===== src/rtl/l2_pkg.sv =====
// Shared types and helpers for the L2 way write-port sequencer.
package l2_pkg;

  localparam int L2_INDEX_W  = 10;
  localparam int L2_TAG_W    = 16;
  localparam int L2_ADDR_W   = L2_TAG_W + L2_INDEX_W;
  localparam int L2_MAX_WAYS = 4;

  typedef enum logic [2:0] {
    IDLE,
    FLUSH,
    TSCHK,
    TSWAIT,
    FILL
  } l2_state_e;

  // Isolates the lowest set bit so multiple tag matches pick one way.
  function automatic logic [L2_MAX_WAYS-1:0] lowest_set(input logic [L2_MAX_WAYS-1:0] v);
    return v & (~v + {{(L2_MAX_WAYS-1){1'b0}}, 1'b1});
  endfunction

  function automatic logic [L2_MAX_WAYS-1:0] onehot(input logic [1:0] idx);
    return {{(L2_MAX_WAYS-1){1'b0}}, 1'b1} << idx;
  endfunction

endpackage


===== src/rtl/l2_victim_ptr.sv =====
// Round-robin replacement pointer over WAYS ways; advances by one on i_adv.
module l2_victim_ptr #(
  parameter int WAYS = 2
) (
  input  logic       i_clk,
  input  logic       i_rst,
  input  logic       i_adv,
  output logic [1:0] o_ptr
);

  localparam logic [1:0] LAST = 2'(WAYS - 1);

  logic [1:0] r_ptr;

  always_ff @(posedge i_clk) begin
    if (i_rst) begin
      r_ptr <= 2'd0;
    end else if (i_adv) begin
      r_ptr <= (r_ptr == LAST) ? 2'd0 : r_ptr + 2'd1;
    end
  end

  assign o_ptr = r_ptr;

endmodule


===== src/rtl/l2_cache_ctrl.sv =====
// Write/tag-snoop port sequencer for the L2 ways: flush sweep > CPU write-through > memory fill.
// Optional L2_WRALLOC_EN: full-mask CPU write misses allocate into the victim way.
module l2_cache_ctrl
  import l2_pkg::*;
#(
  parameter int WAYS        = 2,
  parameter int INDEX_W     = L2_INDEX_W,
  parameter int SWEEP_START = 1
) (
  input  logic                 i_clk,
  input  logic                 i_rst,
  input  logic                 i_flushreq,
  output logic                 o_busy,
  input  logic                 i_cpuwrreq,
  input  logic [L2_ADDR_W-1:0] i_cpuwra,
  input  logic [31:0]          i_cpuwrd,
  input  logic [3:0]           i_cpuwrm,
  output logic                 o_cpuwrack,
  input  logic                 i_fillreq,
  input  logic [L2_ADDR_W-1:0] i_filla,
  input  logic [31:0]          i_filld,
  output logic                 o_fillack,
  input  logic [WAYS-1:0]      i_tsmatch,
  output logic [L2_ADDR_W-1:0] o_wra,
  output logic [31:0]          o_wrd,
  output logic [3:0]           o_wrm,
  output logic                 o_ts,
  output logic [WAYS-1:0]      o_wr,
  output logic                 o_clr,
  output logic                 o_all
);

  localparam logic [INDEX_W-1:0] IDX_LAST = '1;

  l2_state_e            r_state;
  logic [INDEX_W-1:0]   r_idx;
  logic                 r_flush_pend;
  logic                 r_fill_stale;
  logic                 r_busy;
  logic [L2_ADDR_W-1:0] r_wra;
  logic [31:0]          r_wrd;
  logic [3:0]           r_wrm;
  logic                 r_ts;
  logic [WAYS-1:0]      r_wr;
  logic                 r_clr;
  logic                 r_all;
  logic                 r_cpuwrack;
  logic                 r_fillack;

  l2_state_e            w_next_state;
  logic [INDEX_W-1:0]   w_idx_next;
  logic [INDEX_W-1:0]   w_idx_eff;
  logic                 w_flush_req;
  logic                 w_flush_pend_next;
  logic                 w_fill_stale_next;
  logic                 w_victim_adv;
  logic [1:0]           w_victim;
  logic [L2_MAX_WAYS-1:0] w_ts4;
  logic [L2_MAX_WAYS-1:0] w_wr4;
  logic [L2_ADDR_W-1:0] w_wra;
  logic [31:0]          w_wrd;
  logic [3:0]           w_wrm;
  logic                 w_ts;
  logic                 w_clr;
  logic                 w_all;
  logic                 w_cpuwrack;
  logic                 w_fillack;

  l2_victim_ptr #(
    .WAYS (WAYS)
  ) u_victim (
    .i_clk (i_clk),
    .i_rst (i_rst),
    .i_adv (w_victim_adv),
    .o_ptr (w_victim)
  );

  always_comb begin
    w_next_state      = r_state;
    w_idx_next        = r_idx;
    w_idx_eff         = r_idx;
    w_fill_stale_next = r_fill_stale;
    w_victim_adv      = 1'b0;
    w_wra             = r_wra;
    w_wrd             = r_wrd;
    w_wrm             = r_wrm;
    w_ts              = 1'b0;
    w_wr4             = '0;
    w_clr             = 1'b0;
    w_all             = 1'b0;
    w_cpuwrack        = 1'b0;
    w_fillack         = 1'b0;
    w_flush_req       = i_flushreq | r_flush_pend;
    w_ts4             = '0;
    w_ts4[WAYS-1:0]   = i_tsmatch;

    case (r_state)
      IDLE: begin
        // Requesters need the ACK cycle to drop or refresh their request.
        if (!(r_cpuwrack || r_fillack)) begin
          if (w_flush_req) begin
            w_next_state = FLUSH;
            w_idx_next   = '0;
          end else if (i_cpuwrreq) begin
            w_next_state = TSCHK;
            w_ts         = 1'b1;
            w_wra        = i_cpuwra;
          end else if (i_fillreq) begin
            w_next_state = FILL;
          end
        end
      end

      FLUSH: begin
        w_idx_eff        = i_flushreq ? '0 : r_idx;
        w_wra            = '0;
        w_wra[INDEX_W-1:0] = w_idx_eff;
        w_wr4[WAYS-1:0]  = '1;
        w_clr            = 1'b1;
        w_all            = 1'b1;
        w_idx_next       = w_idx_eff + INDEX_W'(1);
        if (w_idx_eff == IDX_LAST) begin
          w_next_state = IDLE;
        end
      end

      TSCHK: begin
        w_next_state = TSWAIT;
      end

      TSWAIT: begin
        w_wra        = i_cpuwra;
        w_wrd        = i_cpuwrd;
        w_wrm        = i_cpuwrm;
        w_cpuwrack   = 1'b1;
        w_next_state = IDLE;
        if (|w_ts4) begin
          w_wr4 = lowest_set(w_ts4);
        end
`ifdef L2_WRALLOC_EN
        else if (i_cpuwrm == 4'hF) begin
          w_wr4        = onehot(w_victim);
          w_victim_adv = 1'b1;
        end
`endif
        // A fill already waiting for this line would overwrite newer CPU data.
        if (i_fillreq && (i_filla == i_cpuwra)) begin
          w_fill_stale_next = 1'b1;
        end
      end

      FILL: begin
        w_wra             = i_filla;
        w_wrd             = i_filld;
        w_wrm             = 4'hF;
        w_fillack         = 1'b1;
        w_fill_stale_next = 1'b0;
        w_next_state      = IDLE;
        if (!r_fill_stale) begin
          w_wr4        = onehot(w_victim);
          w_victim_adv = 1'b1;
        end
      end

      default: begin
        w_next_state = IDLE;
      end
    endcase

    w_flush_pend_next = ((r_state == FLUSH) || (w_next_state == FLUSH)) ? 1'b0
                      : (r_flush_pend | i_flushreq);
  end

  always_ff @(posedge i_clk) begin
    if (i_rst) begin
      r_state      <= (SWEEP_START != 0) ? FLUSH : IDLE;
      r_busy       <= (SWEEP_START != 0);
      r_idx        <= '0;
      r_flush_pend <= 1'b0;
      r_fill_stale <= 1'b0;
      r_wra        <= '0;
      r_wrd        <= '0;
      r_wrm        <= '0;
      r_ts         <= 1'b0;
      r_wr         <= '0;
      r_clr        <= 1'b0;
      r_all        <= 1'b0;
      r_cpuwrack   <= 1'b0;
      r_fillack    <= 1'b0;
    end else begin
      r_state      <= w_next_state;
      r_busy       <= (w_next_state == FLUSH);
      r_idx        <= w_idx_next;
      r_flush_pend <= w_flush_pend_next;
      r_fill_stale <= w_fill_stale_next;
      r_wra        <= w_wra;
      r_wrd        <= w_wrd;
      r_wrm        <= w_wrm;
      r_ts         <= w_ts;
      r_wr         <= w_wr4[WAYS-1:0];
      r_clr        <= w_clr;
      r_all        <= w_all;
      r_cpuwrack   <= w_cpuwrack;
      r_fillack    <= w_fillack;
    end
  end

  assign o_busy     = r_busy;
  assign o_cpuwrack = r_cpuwrack;
  assign o_fillack  = r_fillack;
  assign o_wra      = r_wra;
  assign o_wrd      = r_wrd;
  assign o_wrm      = r_wrm;
  assign o_ts       = r_ts;
  assign o_wr       = r_wr;
  assign o_clr      = r_clr;
  assign o_all      = r_all;

endmodule


===== config.mk =====
export PLATFORM = asap7
export DESIGN_NAME = l2_cache_ctrl
export DESIGN_NICKNAME = d
export VERILOG_FILES = /design/src/rtl/l2_pkg.sv /design/src/rtl/l2_victim_ptr.sv /design/src/rtl/l2_cache_ctrl.sv
export SDC_FILE = /design/constraint.sdc
export NUM_CORES = 1
export LEC_CHECK = 0
export ABC_CLOCK_PERIOD_IN_PS = 486
export BUFFER_PORTS_ARGS = -buffer_cell BUFx4_ASAP7_75t_R
export CAP_MARGIN = 10
export CORE_MARGIN = 1
export CORE_UTILIZATION = 55
export CORNER = TC
export CTS_CLUSTER_DIAMETER = 20
export DETAILED_ROUTE_END_ITERATION = 10
export PLACE_DENSITY_LB_ADDON = 0.3
export SYNTH_ARGS = -nofsm -noshare
export SYNTH_HDL_FRONTEND = slang
export SYNTH_HIERARCHICAL = 1
export SYNTH_MINIMUM_KEEP_SIZE = 0
export SYNTH_SLANG_ARGS = --single-unit
export TNS_END_PERCENT = 5

===== constraint.sdc =====
# times in ps, capacitances in fF
create_clock -name i_clk -period 486 [get_ports i_clk]
set_clock_uncertainty 15 [all_clocks]
set_input_delay 48.6 -clock i_clk [delete_from_list [all_inputs] [get_ports i_clk]]
set_output_delay 48.6 -clock i_clk [all_outputs]
set_load 2 [all_outputs]

==> run metrics, run 1 <==
outcome=finished clean; Die H=13.16 um; NetSw=0.08914 mW; post-route cell area=90.41 um^2; critical path class=register to register; CTS Buffer Depth=2; worst setup slack after layout=102.8 ps; PwrDens=4376 mW/mm^2; Rel. slew slack=0.4139; top cell type's share of synthesized area=0.3662; FFs w/ async S/R, synth=0; worst IR drop on VDD=3.027 mV; dpl ws=106.0 ps; post-synthesis cell type count=36; Switching Share=0.2253; vias in the first global route=5556; Setup TNS=0 ps; Static Leakage=97.74 nW; worst slew pin tran=187.5 ps; Fmax=2610 MHz; M4 Routed Length=184 um; largest net degree at the start of global routing=53; remaining global-route overflow=0; worst-path cell chain=INVx1 -> OR3x1 -> AND2x4 -> AO222x2 -> OA211x2; Worst path top cell family by delay=simple AND/OR/NAND/NOR gates; crit end category=register; Port Buffer Count=196; Critical Path Fanout Max=27; Multi-input gate area=35.59 um^2; DR iter-0 viols=122; Yosys top cell by area=DFFHQNx1; Core ar.=123.1 um^2; first-pass GRT wire length=2620 um; first drt pass iteration count=4; Slew Limit Fails=0; Worst Path Buf+Inv=1; Root Buffer=BUFx4; Worst EP arrival=428 ps; Comb power frac=0.144; wl on M2=597 um; Residual DRC=0; FF+latch area=25.08 um^2; CTS tree=built; CTS H-tree depth=3; vias per cell=7.106; largest stage delay on the critical path=97 ps; share of the yosys chip area belonging to registers=0.3662; register bit count reported by yosys=86; Top Ports=197; Starting Density=0.5561; final cell count without fillers=830; GPL Wtd Cong=0.5516; DP Area=88.53 um^2; Hold Path Class=input pin to register; chip width=13.16 um; final wirelength=1664 um; fraction of the cycle the final worst path needs=0.7885; Routed Antenna Nets=0; # rows=41; Post-Synthesis Net Count=693; # diodes=0; Final min period=383.2 ps; largest cells by area after synthesis=DFFHQNx1 (37%), AND2x2 (8.9%), OA211x2 (8.3%); Synth top cells by count=INVx1 (104), DFFHQNx1 (86), AND2x2 (70); DP Wirelength=1303 um; Fill cells=650; number of synthesis warnings=33; Syn Inst Count=566; Clk pin slew, worst setup/hold paths=25 ps; Clock Power Share=0.326; RSZ-0062 raised after global routing=no; Crit-path slowest cell=OR3x1; # setup viols final=0; WL M3=751 um; Area Overhead vs Synth=32.02%; Int Pwr=0.3064 mW; Synth Area per Inst=0.1210 um^2; sequential power share=0.530; total of max-cap violations=0; Post-Synthesis Cell Area=68.48 um^2; main flop type after synthesis=DFFHQNx1; DR vias=5898; Die Area=173.1 um^2; cell count after placement=812; WP data required=531 ps; final hold vios=0; GRT Total Usage=0.1150; count leader, synth=INVx1; # nets final=870; crit path launch type=register; Num CTS Buffers=9; Worst-Skew Late Latency=64 ps; clk sinks=86; share of cells above drive strength 1=0.5107; DR WL/cell=2.005 um
-- metrics by stage --
stage / total power [mW] / hold slack (ps) / utilization
floorplan: 0.2418 / 29.66 / -
global placement: 0.2747 / 36.00 / 0.7173
detailed placement: 0.2751 / 39.19 / 0.7189
CTS: 0.3970 / 8.694 / 0.7342
global route: 0.4055 / 7.607 / 0.7342
finish: 0.3956 / 10.11 / 0.7342
-- cells by family (layout without fill, tap and decap cells) --
| kind of cell | after synthesis | in the layout | share of synthesized area |
|---|---|---|---|
| AOI/OAI and AO/OA | 118 | 118 | 0.2176 |
| xor gates and xnor gates | 17 | 17 | 0.04003 |
| buffers and inverters | 146 | 328 | 0.1141 |
| DFF | 86 | 86 | 0.3662 |
| and+or+nand+nor | 199 | 199 | 0.2621 |
-- timing repair --
| item | CTS | global route |
|---|---|---|
| hold endpoints to repair | 5 | 0 |
| gates resized for setup | 0 | 0 |
| hold buffers | 2 | 0 |
| setup buffers | 0 | 0 |
| setup endpoints to repair | 0 | 0 |
-- power by group through the flow --
stage	combinational (mW)	sequential, mW	clock, mW
floorplan	0.0233	0.219	0
global placement	0.0561	0.219	0
detailed placement	0.0564	0.219	0
CTS	0.0569	0.210	0.130
global route	0.0589	0.210	0.137
finish	0.0569	0.210	0.129
-- path summary, 6_finish.rpt --
check,to,startpoint,cells after the start,slack [ps]
worst min-delay path,r_idx[4]$_SDFFE_PP0P_,i_rst,3,10
worst max register to register,o_wra[3]$_SDFFE_PP0P_,r_state[1]$_SDFF_PP0_,5,103
worst min register to register,u_victim/o_ptr[1]$_SDFFE_PP0P_,u_victim/o_ptr[1]$_SDFFE_PP0P_,1,39
worst max-delay path,o_wra[3]$_SDFFE_PP0P_,r_state[1]$_SDFF_PP0_,5,103
-- state kept, by name (all words and copies together), names as in the netlist --
register        count
o_wrd              32
o_wra              26
r_idx              10
o_wrm               4
r_state             3
o_wr                2
u_victim/o_ptr      2
o_all               1
o_busy              1
o_cpuwrack          1
o_fillack           1
o_ts                1
r_fill_stale        1
r_flush_pend        1
-- cell type report --
type | count | area share
sequential | 86 | 0.2774
clock inverter | 2 | 0.001613
clock buffer | 14 | 0.01758
timing repair buffer | 204 | 0.2300
multi-input combinational | 334 | 0.3936
inverter | 108 | 0.05338
tap | 82 | 0.02645
-- cells in the final DEF (no fill, tap or decap), types with 2 or more instances in the layout --
cell and n:
BUFx2 4, INVx2 4, OA211x2 49, XOR2x2 15
NAND2x1 33, OR3x1 47, OA21x2 6, AND2x2 70
OR4x1 9, DFFHQNx1 86, AND3x1 21, AOI211x1 2
INVx3 2, INVx1 103, AO222x2 10, AND5x1 2
OR2x2 2, NOR2x1 5, OAI21x1 7, BUFx4 205
AO32x1 5, BUFx10 3, AO21x1 8, BUFx3 5
OAI22x1 5, AO221x1 20, AND4x1 6, AOI21x1 3
-- per-layer routing --
layer,track usage,part of all wire
M3,0.2133,0.45
M6,0,0
M7,0,0
M5,0.06335,0.079
M2,0.2572,0.36
M4,0.03498,0.11
-- tightest hold or removal path: cells and delay by family --
kind                   cells  cell delay [ps]
AO/OA/AOI/OAI              1               11
buffers and inverters      2               44
No activity file was read; power rests on OpenSTA's default activity.
==> run 2: changes to the inputs <==
Settings changed: ABC_CLOCK_PERIOD_IN_PS 486 to 390, CORE_UTILIZATION 55 to 51.
Clock period 486 ps to 390 ps, I/O delays scaled along.
==> run 2 against run 1 <==
  * Count of clock-buffer cells in the layout rose by 1
  * Global-route usage fell by 0.38 points
  * Design area rose by 0.73%
  * Die area rose by 6.6%
  * Total power rose by 28%
==> run metrics, run 2 (synthesis gave the netlist of run 1 again) <==
outcome=finished clean; sequential power share=0.515 (-0.015); # diodes=0 (unchanged); largest stage delay on the critical path=87 ps (-10 ps); most frequent cells in the layout=BUFx4 (205), INVx1 (103), DFFHQNx1 (86); Slew Limit Fails=0 (unchanged); Setup Buffers After CTS=0 (unchanged); Worst-Skew Late Latency=65 ps (+2 ps); Worst R2R Path Depth=6 (+1); Core ar.=131.0 um^2 (+6.4%); share of cells above drive strength 1=0.5146 (+0.003894); Rel. slew slack=0.6157 (+0.2017); Routed Antenna Nets=0 (unchanged); worst-path cell chain=INVx1 -> OR3x1 -> BUFx3 -> AND2x2 -> OR3x1 -> OA211x2; hold path endpoint=o_wra[25]$_SDFFE_PP0P_; DR iter-0 viols=163 (+34%); # setup viols final=0 (unchanged); Worst Path Buf+Inv=2 (+1); Residual DRC=0 (unchanged); vias per cell=7.006 (-1.4%); RSZ-0062 raised after global routing=no; DR WL/cell=2.019 um (+0.71%); # rows=42 (+2.4%); Root Buffer=BUFx4; worst reg2reg path endpoint=o_wrd[1]$_SDFFE_PP0P_; total of max-cap violations=0 (unchanged); critical path class=register to register; worst slew pin tran=123.0 ps (-64.55 ps); R2R Setup Slk=60 ps (-42 ps); clk sinks=86 (unchanged); Critical Path Fanout Max=32 (+19%); worst setup slack after layout=60.41 ps (-42.38 ps); Die Area=184.6 um^2 (+6.6%); origin of the worst min-delay path=i_cpuwra[25]; Clk pin slew, worst setup/hold paths=27 ps (+2 ps); first-pass GRT wire length=2626 um (+0.23%); NetSw=0.1126 mW (+26%); Area Overhead vs Synth=32.98%; GRT Total Usage=0.1113 (-0.003764); CTS tree=built; Num CTS Buffers=9 (unchanged); GPL Wtd Cong=0.5616 (+1.8%); WP data required=435 ps (-96 ps); crit end category=register; worst IR drop on VDD=2.768 mV (-8.6%); largest net degree at the start of global routing=53 (unchanged); Static Leakage=98.53 nW (+0.81%); Clock Power Share=0.344 (+0.018); Worst path top cell family by delay=simple AND/OR/NAND/NOR gates; CTS H-tree depth=3 (unchanged); CTS Buffer Depth=2 (unchanged); Die H=13.59 um (+3.3%); WHS Path Cells=3 (unchanged); remaining global-route overflow=0 (unchanged); Fill cells=685 (+5.4%); Crit-path slowest cell=DFFHQNx1; post-route cell area=91.07 um^2 (+0.73%); Switching Share=0.2222 (-0.003159); DR vias=5871 (-0.46%); Final min period=329.6 ps (-53.62 ps); DP Wirelength=1309 um (+0.39%); max reg flops=32 (unchanged); fraction of the cycle the final worst path needs=0.8451 (+0.05661); first drt pass iteration count=4 (unchanged); Port Buffer Count=196 (unchanged); Top Ports=197 (unchanged); dpl ws=70.86 ps (-35.09 ps); final hold vios=0 (unchanged); Most common cell on crit path=OR3x1; # nets final=876 (+0.69%); vias in the first global route=5668 (+2.0%); DP Area=88.79 um^2 (+0.30%); WHS=3.878 ps (-6.236 ps); crit path launch type=register; Multi-input gate area=35.59 um^2 (unchanged); final wirelength=1692 um (+1.7%); Setup TNS=0 ps (unchanged); chip width=13.59 um (+3.3%); commonest non-fill, non-tap cell in the layout=BUFx4; Int Pwr=0.3941 mW (+29%); Worst EP arrival=374 ps (-54 ps); PwrDens=5565 mW/mm^2 (+27%); Starting Density=0.5226 (-0.03353); Fmax=3034 MHz (+16%); Comb power frac=0.141 (-0.003); reg2reg start=r_state[1]$_SDFF_PP0_; FF+latch area=25.08 um^2 (unchanged); Hold Path Class=input pin to register
run 2: changes by cell type in the layout (fill, tap and decap cells not counted), sizes merged:
cell / change
BUF: +7
INV: -1
run 2: area by class of cell:
class / instances / share of cell area
Clock buffer: 15 / 0.02017
Clock inverter: 1 / 0.0008005
Inverter: 108 / 0.05299
Multi-Input combinational cell: 334 / 0.3908
Sequential cell: 86 / 0.2754
Tap cell: 84 / 0.02690
Timing Repair Buffer: 210 / 0.2329
run 2: worst max-delay path by stage:
stage | endpoint | from | slack, ps | depth (start not counted)
6_report | o_wrd[1]$_SDFFE_PP0P_ | r_state[1]$_SDFF_PP0_ | 60 | 6
5_1_grt | o_wra[7]$_SDFFE_PP0P_ | r_state[1]$_SDFF_PP0_ | 53 | 6
4_1_cts | o_wrd[28]$_SDFFE_PP0P_ | r_state[1]$_SDFF_PP0_ | 70 | 6
3_5_place_dp | o_wr[0]$_SDFF_PP0_ | r_state[1]$_SDFF_PP0_ | 71 | 5
3_3_place_gp | o_wra[13]$_SDFFE_PP0P_ | r_state[1]$_SDFF_PP0_ | 80 | 6
2_1_floorplan | o_wra[6]$_SDFFE_PP0P_ | r_state[1]$_SDFF_PP0_ | 102 | 7
run 2: timing repair:
item,in CTS,in global routing
hold endpoints to repair,6,0
resized for setup,0,0
hold buffers,5,0
endpoints found under the setup margin,0,0
run 2: layer usage:
metal / global-route usage / vias up / wire [um]
M7: 0 / - / 0
M6: 0 / 0 / 0
M5: 0.04846 / 0 / 121
M4: 0.03933 / 128 / 198
M3: 0.2193 / 442 / 792
M2: 0.2379 / 3018 / 580
M1: - / 2283 / -
run 2: tightest hold or removal path, stage by stage:
cell	delay, ps
BUFx4	23
AO221x1	24
AND3x1	16
run 2: power groups by stage:
stage,Combinational [mW],Sequential [mW],Clock [mW]
after floorplan,0.0290,0.272,0
after global placement,0.0699,0.272,0
after detailed placement,0.0704,0.272,0
after CTS,0.0715,0.261,0.175
after global routing,0.0742,0.261,0.183
final,0.0715,0.261,0.174
run 2: per-stage QoR:
| stage | power [mW] | util | std cells |
|---|---|---|---|
| global route | 0.5186 | 0.6949 | 838 |
| finish | 0.5068 | 0.6949 | 838 |
| global placement | 0.3423 | 0.6776 | 817 |
| floorplan | 0.3013 | - | 566 |
| detailed placement | 0.3429 | 0.6776 | 817 |
| CTS | 0.5075 | 0.6949 | 838 |
==> run 3: changes to the inputs <==
Settings changed: ABC_CLOCK_PERIOD_IN_PS 390 to 327.
Clock period 390 ps to 327 ps, I/O delays scaled along.
==> run 3 against run 2 <==
  * The flow now finishes with violations (setup timing)
  * Non-clock buffer count is 39 higher
  * First-iteration DRC count shrank 12%
  * Total power increased by 20%
  * Largest power group unchanged
==> run metrics, run 3 (synthesis gave the netlist of run 1 again) <==
outcome=complete, but fails checks; failing checks=setup timing; Int Pwr=0.4748 mW (+20%); sequential power share=0.511 (-0.004); largest stage delay on the critical path=64 ps (-22 ps); vias in the first global route=5860 (+3.4%); final hold vios=0 (unchanged); Core ar.=131.0 um^2 (unchanged); CTS Buffer Depth=2 (unchanged); remaining global-route overflow=0 (unchanged); Starting Density=0.5226 (unchanged); chip width=13.59 um (unchanged); worst slew pin tran=124.3 ps (+1.270 ps); crit path launch type=register; GPL Wtd Cong=0.5643 (+0.48%); Most common cell on crit path=AND3x1; Routed Antenna Nets=0 (unchanged); Rel. slew slack=0.6117 (-0.003968); DR WL/cell=1.977 um (-2.1%); Root Buffer=BUFx4; Clock Power Share=0.339 (-0.005); Worst EP arrival=374 ps (about the same); worst-path cell chain=BUFx3 -> AND3x1 -> AOI211x1 -> BUFx8 -> AO221x1 -> BUFx2 -> AND3x1; WHS=5.841 ps (+1.963 ps); PwrDens=6465 mW/mm^2 (+16%); Final min period=328.2 ps (-1.431 ps); Die Area=184.6 um^2 (unchanged); # setup viols final=1 (+1); largest net degree at the start of global routing=53 (unchanged); Critical Path Fanout Max=52 (+63%); clk sinks=86 (unchanged); final wirelength=1734 um (+2.5%); first-pass GRT wire length=2710 um (+3.2%); first drt pass iteration count=4 (unchanged); CTS tree=built; # nets final=915 (+4.5%); DP Wirelength=1316 um (+0.56%); Clk pin slew, worst setup/hold paths=26 ps (about the same); max reg flops=32 (unchanged); crit end category=register; total of max-cap violations=0 (unchanged); DR vias=5987 (+2.0%); WP data required=373 ps (-62 ps); Area Overhead vs Synth=37.77%; Worst-Skew Late Latency=65 ps (about the same); GRT Total Usage=0.1145 (+0.003266); Switching Share=0.2215 (-0.0006213); Crit-path slowest cell=DFFHQNx1; Top Ports=197 (unchanged); CTS H-tree depth=3 (unchanged); Tot Pwr=0.6100 mW (+20%); Hold Path Class=input pin to register; fraction of the cycle the final worst path needs=1.004 (+0.1584); # diodes=0 (unchanged); DR iter-0 viols=143 (-12%); share of cells above drive strength 1=0.5397 (+0.02513); Port Buffer Count=196 (unchanged); Num CTS Buffers=9 (unchanged); most frequent cells in the layout=BUFx4 (205), INVx1 (103), DFFHQNx1 (85); Static Leakage=103.3 nW (+4.8%); worst setup slack after layout=-1.160 ps (-61.57 ps); worst IR drop on VDD=2.703 mV (-2.4%); Comb power frac=0.150 (+0.009); Slew Limit Fails=0 (unchanged); critical path class=register to register; NetSw=0.1351 mW (+20%); # rows=42 (unchanged); Die H=13.59 um (unchanged); Fmax=3047 MHz (+0.44%); vias per cell=6.827 (-2.6%); Residual DRC=0 (unchanged); commonest non-fill, non-tap cell in the layout=BUFx4
## run 3: changes by cell type in the layout (fill, tap and decap cells not counted)
cell / delta
BUFx2: +32
BUFx3: +2
BUFx6f: +4
BUFx8: +1
DFFHQNx1: -1
DFFHQNx2: +1
## run 3: path summary, 6_finish.rpt
path	from	to	slack, ps	cells after the start
worst max-delay path	r_state[1]$_SDFF_PP0_	o_wra[18]$_SDFFE_PP0P_	-1	7
worst min-delay path	i_cpuwra[3]	r_fill_stale$_SDFFE_PP0P_	6	4
worst max register to register	r_state[1]$_SDFF_PP0_	o_wra[18]$_SDFFE_PP0P_	-1	7
worst min register to register	u_victim/o_ptr[1]$_SDFFE_PP0P_	u_victim/o_ptr[1]$_SDFFE_PP0P_	37	1
## run 3: worst max-delay path, delay by kind of cell (launching register included)
family | cells | cell delay (ps)
AND/OR/NAND/NOR | 2 | 64
buffers and inverters | 3 | 96
flip-flops | 1 | 64
AO/OA/AOI/OAI | 2 | 68
## run 3: power by group through the flow
stage | combinational (mW) | sequential, mW | clock (mW)
3_3_place_gp | 0.0842 | 0.325 | 0
4_1_cts | 0.0896 | 0.312 | 0.208
5_1_grt | 0.0952 | 0.311 | 0.218
3_5_place_dp | 0.0851 | 0.325 | 0
2_1_floorplan | 0.0346 | 0.325 | 0
6_report | 0.0916 | 0.312 | 0.207
## run 3: final cells by class
type	instances	area, um^2
Fill cell	675	36.70
Multi-Input combinational cell	334	35.59
Sequential cell	86	25.09
Timing Repair Buffer	249	24.48
Inverter	108	4.826
Tap cell	84	2.449
Clock buffer	15	1.837
Clock inverter	1	0.07290
## run 3: timing repair
item	in CTS	in global routing
setup endpoints to repair	0	5
endpoints found under the hold margin	24	10
setup buffers	0	2
resized for setup	0	2
hold buffers	27	10
## run 3: through the flow
stage	util	setup WS, ps	setup TNS (ps)	cells	cell area, um^2
after global placement	0.6831	30.95	0	822	89.52
after CTS	0.7127	9.095	0	865	93.40
after detailed placement	0.6831	22.91	0	822	89.52
after floorplan	-	38.70	0	566	68.48
after global routing	0.7200	-3.139	-3.139	877	94.35
final	0.7200	-1.160	-1.160	877	94.35
## run 3: per-layer routing
| metal | vias up | wire length, um | track usage |
|---|---|---|---|
| M1 | 2361 | - | - |
| M2 | 3044 | 600 | 0.2449 |
| M3 | 447 | 815 | 0.2279 |
| M4 | 135 | 197 | 0.03450 |
| M5 | 0 | 121 | 0.05351 |
| M6 | 0 | 0 | 0 |
| M7 | - | 0 | 0 |
